## src/rtl/axi_mgr_cmd.sv

```systemverilog
// axi_mgr_cmd: single-outstanding AXI manager. Each accepted command becomes
// one single-beat AXI write (AW+W+B) or read (AR+R), followed by a one-cycle
// response pulse.
// Optional build macro: AXI_MGR_TIMEOUT_EN adds a per-transaction watchdog
// that abandons a stalled transaction with rsp_resp=2'b11.
module axi_mgr_cmd #(
  parameter int DATA_WIDTH     = 8,
  parameter int ADDR_WIDTH     = 8,
  parameter int TIMEOUT_CYCLES = 255
) (
  input  logic                  s_axi_clk,
  input  logic                  s_axi_resetn,
  input  logic                  cmd_valid,
  output logic                  cmd_ready,
  input  logic                  cmd_write,
  input  logic [ADDR_WIDTH-1:0] cmd_addr,
  input  logic [DATA_WIDTH-1:0] cmd_wdata,
  output logic                  rsp_valid,
  output logic                  rsp_write,
  output logic [DATA_WIDTH-1:0] rsp_rdata,
  output logic [1:0]            rsp_resp,
  output logic [ADDR_WIDTH-1:0] m_axi_awaddr,
  output logic                  m_axi_awvalid,
  input  logic                  m_axi_awready,
  output logic [DATA_WIDTH-1:0] m_axi_wdata,
  output logic                  m_axi_wvalid,
  input  logic                  m_axi_wready,
  output logic                  m_axi_wlast,
  input  logic [1:0]            m_axi_bresp,
  input  logic                  m_axi_bvalid,
  output logic                  m_axi_bready,
  output logic [ADDR_WIDTH-1:0] m_axi_araddr,
  output logic                  m_axi_arvalid,
  input  logic                  m_axi_arready,
  input  logic [DATA_WIDTH-1:0] m_axi_rdata,
  input  logic [1:0]            m_axi_rresp,
  input  logic                  m_axi_rlast,
  input  logic                  m_axi_rvalid,
  output logic                  m_axi_rready
);

  typedef enum logic [2:0] {IDLE, WR_REQ, WR_RESP, RD_REQ, RD_DATA, RSP} state_t;

  state_t state;
  logic   aw_done;
  logic   w_done;
  logic   aw_hs;
  logic   w_hs;

`ifdef AXI_MGR_TIMEOUT_EN
  logic [15:0] tmo_cnt;
`endif

  // Command side is only open in IDLE and never while reset is held.
  assign cmd_ready = (state == IDLE) && s_axi_resetn;

  // Single-beat writes: the only beat is always the last one.
  assign m_axi_wlast = m_axi_wvalid;

  assign aw_hs = m_axi_awvalid && m_axi_awready;
  assign w_hs  = m_axi_wvalid && m_axi_wready;

  // Transaction sequencer with registered AXI and response outputs.
  always_ff @(posedge s_axi_clk or negedge s_axi_resetn) begin
    if (!s_axi_resetn) begin
      state         <= IDLE;
      aw_done       <= 1'b0;
      w_done        <= 1'b0;
      m_axi_awaddr  <= '0;
      m_axi_awvalid <= 1'b0;
      m_axi_wdata   <= '0;
      m_axi_wvalid  <= 1'b0;
      m_axi_bready  <= 1'b0;
      m_axi_araddr  <= '0;
      m_axi_arvalid <= 1'b0;
      m_axi_rready  <= 1'b0;
      rsp_valid     <= 1'b0;
      rsp_write     <= 1'b0;
      rsp_rdata     <= '0;
      rsp_resp      <= '0;
`ifdef AXI_MGR_TIMEOUT_EN
      tmo_cnt       <= '0;
`endif
    end else begin
      case (state)
        IDLE: begin
          if (cmd_valid) begin
`ifdef AXI_MGR_TIMEOUT_EN
            tmo_cnt <= '0;
`endif
            if (cmd_write) begin
              m_axi_awaddr  <= cmd_addr;
              m_axi_wdata   <= cmd_wdata;
              m_axi_awvalid <= 1'b1;
              m_axi_wvalid  <= 1'b1;
              aw_done       <= 1'b0;
              w_done        <= 1'b0;
              state         <= WR_REQ;
            end else begin
              m_axi_araddr  <= cmd_addr;
              m_axi_arvalid <= 1'b1;
              state         <= RD_REQ;
            end
          end
        end
        WR_REQ: begin
          if (aw_hs) begin
            m_axi_awvalid <= 1'b0;
            aw_done       <= 1'b1;
          end
          if (w_hs) begin
            m_axi_wvalid <= 1'b0;
            w_done       <= 1'b1;
          end
          if ((aw_done || aw_hs) && (w_done || w_hs)) begin
            m_axi_bready <= 1'b1;
            state        <= WR_RESP;
          end
        end
        WR_RESP: begin
          if (m_axi_bvalid) begin
            m_axi_bready <= 1'b0;
            rsp_write    <= 1'b1;
            rsp_rdata    <= '0;
            rsp_resp     <= m_axi_bresp;
            rsp_valid    <= 1'b1;
            state        <= RSP;
          end
        end
        RD_REQ: begin
          if (m_axi_arready) begin
            m_axi_arvalid <= 1'b0;
            m_axi_rready  <= 1'b1;
            state         <= RD_DATA;
          end
        end
        RD_DATA: begin
          if (m_axi_rvalid) begin
            m_axi_rready <= 1'b0;
            rsp_write    <= 1'b0;
            rsp_rdata    <= m_axi_rdata;
            rsp_resp     <= m_axi_rlast ? m_axi_rresp : 2'b10;
            rsp_valid    <= 1'b1;
            state        <= RSP;
          end
        end
        RSP: begin
          rsp_valid <= 1'b0;
          state     <= IDLE;
        end
        default: state <= IDLE;
      endcase
`ifdef AXI_MGR_TIMEOUT_EN
      // Placed after the case so an expiring watchdog overrides any
      // same-cycle handshake progress.
      if (state == WR_REQ || state == WR_RESP || state == RD_REQ || state == RD_DATA) begin
        if (tmo_cnt == 16'(TIMEOUT_CYCLES - 1)) begin
          m_axi_awvalid <= 1'b0;
          m_axi_wvalid  <= 1'b0;
          m_axi_bready  <= 1'b0;
          m_axi_arvalid <= 1'b0;
          m_axi_rready  <= 1'b0;
          rsp_write     <= (state == WR_REQ) || (state == WR_RESP);
          rsp_rdata     <= '0;
          rsp_resp      <= 2'b11;
          rsp_valid     <= 1'b1;
          state         <= RSP;
        end else begin
          tmo_cnt <= tmo_cnt + 16'd1;
        end
      end
`endif
    end
  end

endmodule

```

## config.mk

```make
export PLATFORM = asap7
export DESIGN_NAME = axi_mgr_cmd
export DESIGN_NICKNAME = d
export VERILOG_FILES = /design/src/rtl/axi_mgr_cmd.sv
export SDC_FILE = /design/constraint.sdc
export NUM_CORES = 1
export LEC_CHECK = 0
export ABC_AREA = 1
export BUFFER_PORTS_ARGS = -buffer_cell BUFx2_ASAP7_75t_R
export CORE_MARGIN = 3
export CORE_UTILIZATION = 30
export CORNER = BC
export CTS_CLUSTER_DIAMETER = 40
export DETAILED_ROUTE_END_ITERATION = 6
export PLACE_DENSITY = 0.49
export SLEW_MARGIN = 10
export SYNTH_ARGS = -nofsm -noshare
export SYNTH_HDL_FRONTEND = slang
export SYNTH_SLANG_ARGS = --single-unit
```

## constraint.sdc

```tcl
# times in ps, capacitances in fF
create_clock -name s_axi_clk -period 200 [get_ports s_axi_clk]
set_input_delay 40 -clock s_axi_clk [delete_from_list [all_inputs] [get_ports s_axi_clk]]
set_output_delay 40 -clock s_axi_clk [all_outputs]
set_load 3 [all_outputs]
```

* Word level (Yosys, flattened, before mapping) *
Cells that the tools add are included.

storage, ports and cells
  register bits = 46
  logic and storage cells = 93
  output and inout bits = 43
  bits of input ports = 38

cells by class
  muxes and demuxes = 40
  bitwise logic cells = 1
  reduce and logical (&&, ||, !) cells = 23
  equality and inequality tests = 14

operator list
  operator            count
  $ne 2x2->1 const B  9
  $reduce_and 3->1    6
  $mux 1              17
  $mux 8              2
  $pmux 1 s2          8
  $pmux 8 s2          1
  $mux 3              5
  $pmux 3 s5          1
  $reduce_and 4->1    3
  $reduce_bool 2->1   5
  $mux 2              4
  $eq 3x2->1 const B  2
  $eq 3x3->1 const B  2
  $reduce_and 5->1    1
  $logic_and 1x1->1   4
  $pmux 2 s2          1
  $eq 3x1->1 const B  1
  $logic_not 3->1     1
  $pmux 1 s3          1
  $reduce_bool 3->1   1
  $logic_or 1x1->1    2
  $not 1->1           1

* Longest topological paths before layout *
Gate-level depths: netlist (run 1).

  depth in word-level cells = 5
  mapped depth = 8
  gate-level depth less buffers = 7

* Worst setup path before layout (run 1) *
Ideal clock, no wire load.

  path type = register -> register
  start = register state[0]
  end = register state[0]
  period minus slack after synthesis = 171.8 ps
  path buffers = 1
  data arrival time = 156.8 ps
  setup time = 15.0 ps
  required time = 185.0 ps
  setup slack = 28.2 ps
  cell stages (with the launch flop) = 8
  cells stage by stage = DFFASRHQNx1 -> BUFx6f -> INVx1 -> AND3x1 -> OAI21x1 -> INVx1 -> OAI21x1 -> NAND2x1

on the way
  longest elaborated chain between the ends = 3
  elaborated cells between the ends (all ways) = 12
  classes of those cells = 9 x eq/ne; 1 x mux; 2 x reduce/logical

RTL lines
  element                                   line  source
  start, declared                           44    state_t state;
  start signal, assigned                    66    state <= IDLE;
  start signal, assigned                    98    state <= WR_REQ;
  start signal, assigned                    102   state <= RD_REQ;
  $eq 3x2->1, or another cell as far along  85    case (state)
  $ne 2x2->1 (no source line)               -
  $reduce_and 5->1 (no source line)         -

Parallel ways exist; a longest one is shown, timed or not.
A chain may end at the register's enable or synchronous reset.

* Worst setup path in the final report (run 1) *
  start = register state[0]
  end = output cmd_ready

on the way
  longest elaborated chain between the ends = 2

RTL lines
  element            line  source
  $logic_not 3->1    55    assign cmd_ready = (state == IDLE) && s_axi_resetn;
  $logic_and 1x1->1  55
  end, declared      14    output logic cmd_ready,

No other way between the ends.

==> metrics.txt, run 1 <==
status=finished, final reports clean; I/O Pins=81; most frequent cells in the layout=86 x BUFx2, 58 x INVx1, 46 x DFFASRHQNx1, 46 x TIEHIx1, 33 x NOR2x1; worst min-delay path class=input pin to flop; P&R area growth vs syn=30.2%; via count=between 2000 and 2500; ratio of cells with drive above 1 in the final layout=32.6%; placeable core region=109 um2; reg2reg start=state[0]$_DFFE_PN0P_; CP Max Fanout=2; synthesized instance count=239; wire length on M2=314 um; # nets final=411; Initial Util=31.3%; Setup Crit Path Kind=flop to output pin; DR WL/cell=about 1.9 um; Worst Path Arrival=153 ps; Fin Clk Skew=4.43 ps; routed wire length=between 800 and 900 um; setup TNS=0 ps; Mean Syn Cell Area=0.142 um2; clock latency on the worst-skew pair=a little over 40 ps; TritonRoute pass-1 iters=2; Non-Filler Cell Area, Final=between 40 and 50 um2; reg2reg path depth=6; sequential share of the synthesized area=51.4%; DP Worst Slack=~14 ps; Leak=19.1 nW; reg-to-reg setup timing slack=12 ps; Via-to-Cell Ratio=5.25; CTS tree=built; Peak VDD IR=between 10 and 15 mV; Yosys warnings=1; Pins Over Slew Limit=0; clk sink count=46; Antenna Cells=0; DR iter-0 viols=61; Crit. End Element=output pin; fin util=40.7%; port bufs=80; Hold Crit Depth=2; first-pass GRT wire length=approximately 1300 um; PwrDens=42100 nW/um2; commonest non-fill, non-tap cell in the layout=BUFx2; Detailed Place HPWL=682 um; vias in the first global route=2251; M3 routed WL=334 um; Worst-Margin Slew=107 ps; CTS root buffer=BUFx2; Fmax=between 5000 and 6000 MHz; H-tree levels=2; Num CTS Buffers=5; gr usage total=between 3 and 4%; largest net degree at the start of global routing=47; Unique masters post-synth=27; total power=approximately 1.9 mW; Tcrit/Tclk final=between 90% and 100%; Chip Height=16.6 um; Final setup violation count=0; synthesized cell area=between 30 and 40 um2; Final ANT Viol Nets=0; CTS Buffer Depth=2; Crit path required time=160 ps; WL M4=104 um; Tmin final=192 ps; hold_sp=cmd_wdata[7]; register bit total from synthesis=46; gp weighted congestion=0.499; Worst setup SP type=flop; Row Count=38; Max Cap Violations=0; placed cell areas=43.1 um2; RR Endpoint=rsp_rdata[2]$_DFFE_PN0P_; PnR worst setup slack=about 7.5 ps; Final Hold Viols=0; Reg clk slew, reported paths=30 ps; Rel. slew slack=66.6%; Die X=16.6 um; RSZ-0062 raised after global routing=no; die area=277 um2; hold path endpoint=m_axi_wdata[7]$_DFFE_PN0P_; DR DRC count=0; gr ovfl total=0
## how the worst max path moves through the flow
stage | start | endpoint | cells after the start
2_1_floorplan | state[0]$_DFFE_PN0P_ | state[0]$_DFFE_PN0P_ | 7
3_3_place_gp | state[1]$_DFFE_PN0P_ | rsp_resp[0]$_DFFE_PN0P_ | 5
3_5_place_dp | state[1]$_DFFE_PN0P_ | rsp_resp[0]$_DFFE_PN0P_ | 5
4_1_cts | state[1]$_DFFE_PN0P_ | cmd_ready | 4
5_1_grt | state[0]$_DFFE_PN0P_ | cmd_ready | 4
6_report | state[0]$_DFFE_PN0P_ | cmd_ready | 4
## Yosys cell counts
library cell / instances / area share [%]
NAND2x2: 1 / 0.43
AND2x2: 3 / 0.77
AO21x1: 25 / 6.4
AO21x2: 7 / 2.1
INVx2: 1 / 0.17
NOR3x1: 3 / 1.4
DFFASRHQNx1: 46 / 51
OA21x2: 2 / 0.60
AO22x2: 3 / 1.3
AOI21x1: 5 / 1.7
AND3x1: 7 / 1.8
BUFx6f: 7 / 3.0
NAND3x1: 4 / 1.9
BUFx2: 1 / 0.21
BUFx4f: 1 / 0.34
BUFx3: 1 / 0.26
NAND2x1: 13 / 3.4
NOR2x1: 33 / 8.5
TIEHIx1: 1 / 0.13
BUFx12f: 1 / 0.77
AND2x4: 1 / 0.43
INVx1: 58 / 7.5
NOR2x2: 3 / 1.3
AND4x1: 1 / 0.30
OAI21x1: 5 / 1.7
AO22x1: 5 / 1.9
OR3x1: 1 / 0.26
## through the flow
step	std cells	hold WS, ps
2_1_floorplan	284	23.1
3_3_place_gp	436	39.1
3_5_place_dp	436	39.8
4_1_cts	448	5.43
5_1_grt	450	3.76
6_report	450	7.62
## what timing repair did
item | in CTS | in global routing
setup endpoints to repair | 1 | 1
gates resized for setup | 0 | 1
gates cloned | 0 | 0
setup buffers | 4 | 2
hold buffers | 0 | 0
pin swaps | 1 | 1
## logic make-up (layout without fill, tap and decap cells)
kind of cell	after synthesis	after routing	synth area share, %
buffers and inverters	70	160	12.2
other	1	46	0.129
flip-flops	46	46	51.4
AO/OA/AOI/OAI	52	52	15.8
AND/OR/NAND/NOR	70	70	20.4
## final cells by class
cell class              instances  area [um2]
clock buffers                   7       0.510
clock inverters                 1      0.0729
fillers                       596        64.4
inverters                      59        2.60
multi-input cells             122        12.3
flip-flops and latches         46        17.4
well taps                      76        2.22
tie cells                      46        2.01
repair buffers                 93        7.04
## state kept, by name (all words and copies together) (netlist names)
name and cells:
m_axi_awvalid 1, rsp_write 1, m_axi_awaddr 8, state 3, m_axi_bready 1, rsp_rdata 8
m_axi_wdata 8, w_done 1, m_axi_arvalid 1, aw_done 1, rsp_resp 2, m_axi_rready 1
m_axi_araddr 8, rsp_valid 1, m_axi_wlast 1
## per-layer routing
| metal | track usage [%] | part of all wire, % | up-vias |
|---|---|---|---|
| M7 | 0 | 0 | - |
| M6 | 0 | 0 | 0 |
| M2 | 7.50 | 37 | 1236 |
| M4 | 2.43 | 12 | 63 |
| M3 | 6.24 | 40 | 121 |
| M5 | 2.43 | 10 | 0 |
| M1 | - | - | 944 |
## worst max-delay path, cell delays in order, from the launching register on
cell and delay, ps:
DFFASRHQNx1 54, NAND2x2 17, NOR2x2 9, AND2x2 16, BUFx3 15
## power by group
part	internal, mW	switching, mW	total [mW]
clock network	0.0495	0.110	0.160
registers	0.567	0.101	0.669
logic	0.461	0.572	1.03
(Power assumes the default switching activity.)
==> inputs of run 2 (changes only) <==
Settings changed: CTS_BUF_LIST set to BUFx4_ASAP7_75t_R.
==> run 2 against run 1 <==
  * Power rose by 1.5%
  * Critical endpoint unchanged
  * Via count fell by 0.55%
  * Critical path depth did not move
  * Global-route usage did not move
  * Sequential share of layout area barely moved
==> metrics.txt, run 2 (synthesis results as in run 1) <==
Switching Share=about 41%; status=finished, final reports clean; Leak=19.2 nW; H-tree levels=2; clk sink count=46; NetSw=0.781 mW; Rel. slew slack=66.7%; Worst Path Arrival=154 ps; Tcrit/Tclk final=97.0%; Worst-Margin Slew=107 ps; Fin Clk Skew=3.30 ps; Final ANT Viol Nets=0; DR WL/cell=1.87 um; RR Endpoint=rsp_rdata[2]$_DFFE_PN0P_; gp weighted congestion=around 0.50; Pins Over Slew Limit=0; Final Hold Viols=0; Worst setup SP type=flop; Chip Height=16.6 um; Via-to-Cell Ratio=5.25; CTS Buffer Depth=2; Final setup violation count=0; Tmin final=194 ps; Antenna Cells=0; setup TNS=0 ps; Setup Crit Path Kind=flop to output pin; Die X=16.6 um; CP Max Fanout=2; Crit path buffers/inverters=1; Max Cap Violations=0; Placed Cells=436; Seq pwr share=35.5%; CP delay by family, top=flip-flops; CTS tree=built; Crit path required time=roughly 160 ps; reg2reg start=state[1]$_DFFE_PN0P_; final hold slack=7.29 ps; vias in the first global route=2250; Row Count=38; non-filler cells, final=~450; WP depth=4; TritonRoute pass-1 iters=2; PwrDens=42700 nW/um2; Reg clk slew, reported paths=between 20 and 25 ps; reg-to-reg setup timing slack=15 ps; total power=roughly 1.9 mW; Num CTS Buffers=5; Reg area=17.4 um2; port bufs=80; Slowest Stage Delay on Critical Path=51 ps; via count=2351; reg2reg path depth=6; I/O Pins=81; Fmax=5160 MHz; worst setup path endpoint=cmd_ready; CTS root buffer=BUFx4; commonest non-fill, non-tap cell in the layout=BUFx2; Peak VDD IR=about 11 mV; DR DRC count=0; crit path cell chain=NAND2x2 > NOR2x2 > AND2x2 > BUFx2; clock network fraction of total power=about a tenth; worst min-delay path class=input pin to flop; gr ovfl total=0; fillers=595; area of the multi-input gates=between 10 and 15 um2; die area=277 um2; routed wire length=837 um; Crit. End Element=output pin; Combinational Power Share=54.1%; cts repair resizes=0; most frequent cells in the layout=80 x BUFx2, 58 x INVx1, 46 x DFFASRHQNx1, 46 x TIEHIx1, 33 x NOR2x1; DR iter-0 viols=61; Internal Power=1.11 mW; CP startpoint=state[1]$_DFFE_PN0P_; RSZ-0062 raised after global routing=no; P&R area growth vs syn=30.2%; largest net degree at the start of global routing=47; slowest cell on the critical path=DFFASRHQNx1; placeable core region=109 um2; ratio of cells with drive above 1 in the final layout=32.3%; clock latency on the worst-skew pair=43 ps; Initial Util=31.3%; gr usage total=3.74%; first-pass GRT wire length=1300 um; Detailed Place HPWL=682 um; # nets final=409
==> run 2: worst min-delay path by stage <==
stage,depth (start not counted),slack [ps],to,from
2_1_floorplan,0,23,aw_done$_DFFE_PN0P_,s_axi_resetn
3_3_place_gp,1,39,m_axi_wlast$_DFFE_PN0P_,m_axi_wlast$_DFFE_PN0P_
3_5_place_dp,1,40,m_axi_awvalid$_DFFE_PN0P_,m_axi_awvalid$_DFFE_PN0P_
4_1_cts,2,6,m_axi_wdata[4]$_DFFE_PN0P_,cmd_wdata[4]
5_1_grt,2,5,m_axi_wdata[7]$_DFFE_PN0P_,cmd_wdata[7]
6_report,2,7,m_axi_wdata[7]$_DFFE_PN0P_,cmd_wdata[7]
==> run 2: worst register-to-register path: cells and delay by family, from the launching register on <==
family | cells | stage delay [ps]
AO/OA/AOI/OAI | 1 | 22
buffers and inverters | 1 | 21
flip-flops | 1 | 51
AND/OR/NAND/NOR | 4 | 78
==> run 2: power groups by stage <==
stage          Combinational, mW  Clock, mW  Sequential [mW]
5_1_grt                     1.09      0.212            0.681
2_1_floorplan              0.788          0            0.666
4_1_cts                     1.04      0.204            0.671
6_report                    1.02      0.197            0.669
3_3_place_gp                1.01          0            0.686
3_5_place_dp                1.01          0            0.686
==> run 2: area by class of cell <==
| class | instances | share of cell area [%] |
|---|---|---|
| tie cells | 46 | 4.55 |
| repair buffers | 91 | 15.5 |
| inverters | 59 | 5.87 |
| clock inverters | 1 | 0.165 |
| well taps | 76 | 5.01 |
| clock buffers | 7 | 1.62 |
| multi-input cells | 122 | 27.8 |
| flip-flops and latches | 46 | 39.4 |
==> run 2: through the flow <==
| stage | utilization [%] | instance area (um2) | worst slack, ps |
|---|---|---|---|
| 4_1_cts | 40.7 | 44.2 | 5.19 |
| 5_1_grt | 40.7 | 44.2 | 0.102 |
| 2_1_floorplan | - | 35.9 | 28.2 |
| 6_report | 40.7 | 44.2 | 6.07 |
| 3_5_place_dp | 39.7 | 43.1 | 14.2 |
| 3_3_place_gp | 39.7 | 43.1 | 15.5 |
==> run 2: metal layers <==
metal | GRT usage (%) | part of all wire, % | wire length (um)
M4 | 2.43 | 12 | 101
M5 | 2.43 | 10 | 87
M7 | 0 | 0 | 0
M2 | 7.50 | 38 | 317
M6 | 0 | 0 | 0
M3 | 6.24 | 40 | 331
==> run 2: what timing repair did <==
item                                    in CTS  in global routing
hold endpoints to repair                     0                  0
endpoints found under the setup margin       1                  0
setup buffers                                4                  0
hold buffers                                 0                  0
==> inputs of run 3 (changes only) <==
Settings changed: PLACE_DENSITY 0.49 to 0.64.
==> run 3 against run 2 <==
  * Maximum frequency up 0.51%
  * Count of clock-buffer cells in the layout fell by 1
  * Combinational power about the same
==> metrics.txt, run 3 (synthesis results as in run 1) <==
Chip Height=16.6 um; largest net degree at the start of global routing=47; area of the multi-input gates=12.3 um2; TritonRoute pass-1 iters=4; worst min-delay path class=input pin to flop; I/O Pins=81; non-filler cells, final=449; Hold-fix buffers, CTS=0; Worst Path Arrival=153 ps; setup TNS=0 ps; Tmin final=193 ps; CP Max Fanout=2; vias in the first global route=2334; Final setup violation count=0; Max Cap Violations=0; fin util=about two fifths; Crit path required time=160 ps; CTS tree=built; H-tree levels=2; CTS root buffer=BUFx4; Die X=16.6 um; DR DRC count=0; crit path cell chain=NAND2x2 > NOR2x2 > AND2x2 > BUFx2; CTS Buffer Depth=2; fillers=around 560; Worst-Margin Slew=approximately 100 ps; clk sink count=46; Hold Crit Depth=2; routed wire length=836 um; placeable core region=between 100 and 150 um2; postcts setup bufs=5; Antenna Cells=0; Num CTS Buffers=5; gr usage total=about 3.7%; via count=2374; Final Hold Viols=0; Worst setup SP type=flop; DR iter-0 viols=88; M3 routed WL=345 um; Setup Crit Path Kind=flop to output pin; Reg area=17.4 um2; max layer used=M5; clock latency on the worst-skew pair=43 ps; total power=~1.9 mW; gp weighted congestion=between 0.4 and 0.5; Fmax=5180 MHz; Reg clk slew, reported paths=20 ps; final hold slack=7.35 ps; PwrDens=42500 nW/um2; slowest cell on the critical path=DFFASRHQNx1; ratio of cells with drive above 1 in the final layout=32.4%; Via-to-Cell Ratio=between 5 and 6; port bufs=80; Detailed Place HPWL=around 680 um; die area=277 um2; RSZ-0062 raised after global routing=no; Leak=a little under 20 nW; DR WL/cell=1.86 um; Rel. slew slack=67.9%; most frequent cells in the layout=80 x BUFx2, 58 x INVx1, 46 x DFFASRHQNx1, 46 x TIEHIx1, 33 x NOR2x1; reg2reg path depth=7; wire length on M2=291 um; WL M4=111 um; Crit. End Element=output pin; # nets final=410; Slowest Stage Delay on Critical Path=51 ps; commonest non-fill, non-tap cell in the layout=BUFx2; Peak VDD IR=10.7 mV; Placed Cells=436; Initial Util=31.3%; Fin Clk Skew=around 2.8 ps; first-pass GRT wire length=1290 um; P&R area growth vs syn=30.3%; gr ovfl total=0; Row Count=38; Pins Over Slew Limit=0; cts repair resizes=0; Tcrit/Tclk final=96.5%; Final ANT Viol Nets=0; status=finished, final reports clean
-- run 3: cell types whose count changed in the layout (fill, tap and decap cells not counted) --
cell / delta
INVx3: -1
BUFx3: +1
BUFx4: -1
INVx2: +2
-- run 3: final cells by class --
type / instances / share of cell area (%)
multi-input combinational: 122 / 27.8
sequential: 46 / 39.4
tap: 76 / 5.01
tie: 46 / 4.55
clock inverter: 2 / 0.264
clock buffer: 6 / 1.38
timing repair buffer: 92 / 15.7
inverter: 59 / 5.87
-- run 3: metal layers --
layer,track usage [%],up-vias
M1,-,942
M3,6.47,134
M6,0,0
M2,6.66,1242
M4,2.81,56
M7,0,-
M5,2.43,0
-- run 3: critical path: cells and delay by family, from the launching register on --
family / cells / cell delay, ps
DFF: 1 / 51
and+or+nand+nor: 3 / 41
buffers and inverters: 1 / 16
-- run 3: final timing paths --
path	from	endpoint	slack, ps
setup / recovery	state[1]$_DFFE_PN0P_	cmd_ready	7
min in group asynchronous	s_axi_resetn	m_axi_wdata[5]$_DFFE_PN0P_	24
max in group asynchronous	s_axi_resetn	m_axi_awvalid$_DFFE_PN0P_	153
setup reg to reg	state[2]$_DFFE_PN0P_	rsp_resp[0]$_DFFE_PN0P_	15
hold reg to reg	rsp_valid$_DFFE_PN0P_	rsp_valid$_DFFE_PN0P_	40
hold / removal	cmd_wdata[6]	m_axi_wdata[6]$_DFFE_PN0P_	7
-- run 3: power breakdown --
group / leakage [nW] / total, mW / switching [mW] / internal [mW]
Combinational: 13.4 / 1.03 / 0.570 / 0.456
Sequential: 5.28 / 0.671 / 0.102 / 0.568
Clock: 0.522 / 0.185 / 0.110 / 0.0753
Total: 19.2 / 1.88 / 0.782 / 1.10
-- run 3: metrics by stage --
step           worst slack, ps  cell area [um2]
3_5_place_dp              4.51             43.1
3_3_place_gp              7.03             43.1
4_1_cts                   5.87             44.2
6_report                  7.05             44.2
2_1_floorplan             28.2             35.9
5_1_grt                  0.199             44.2
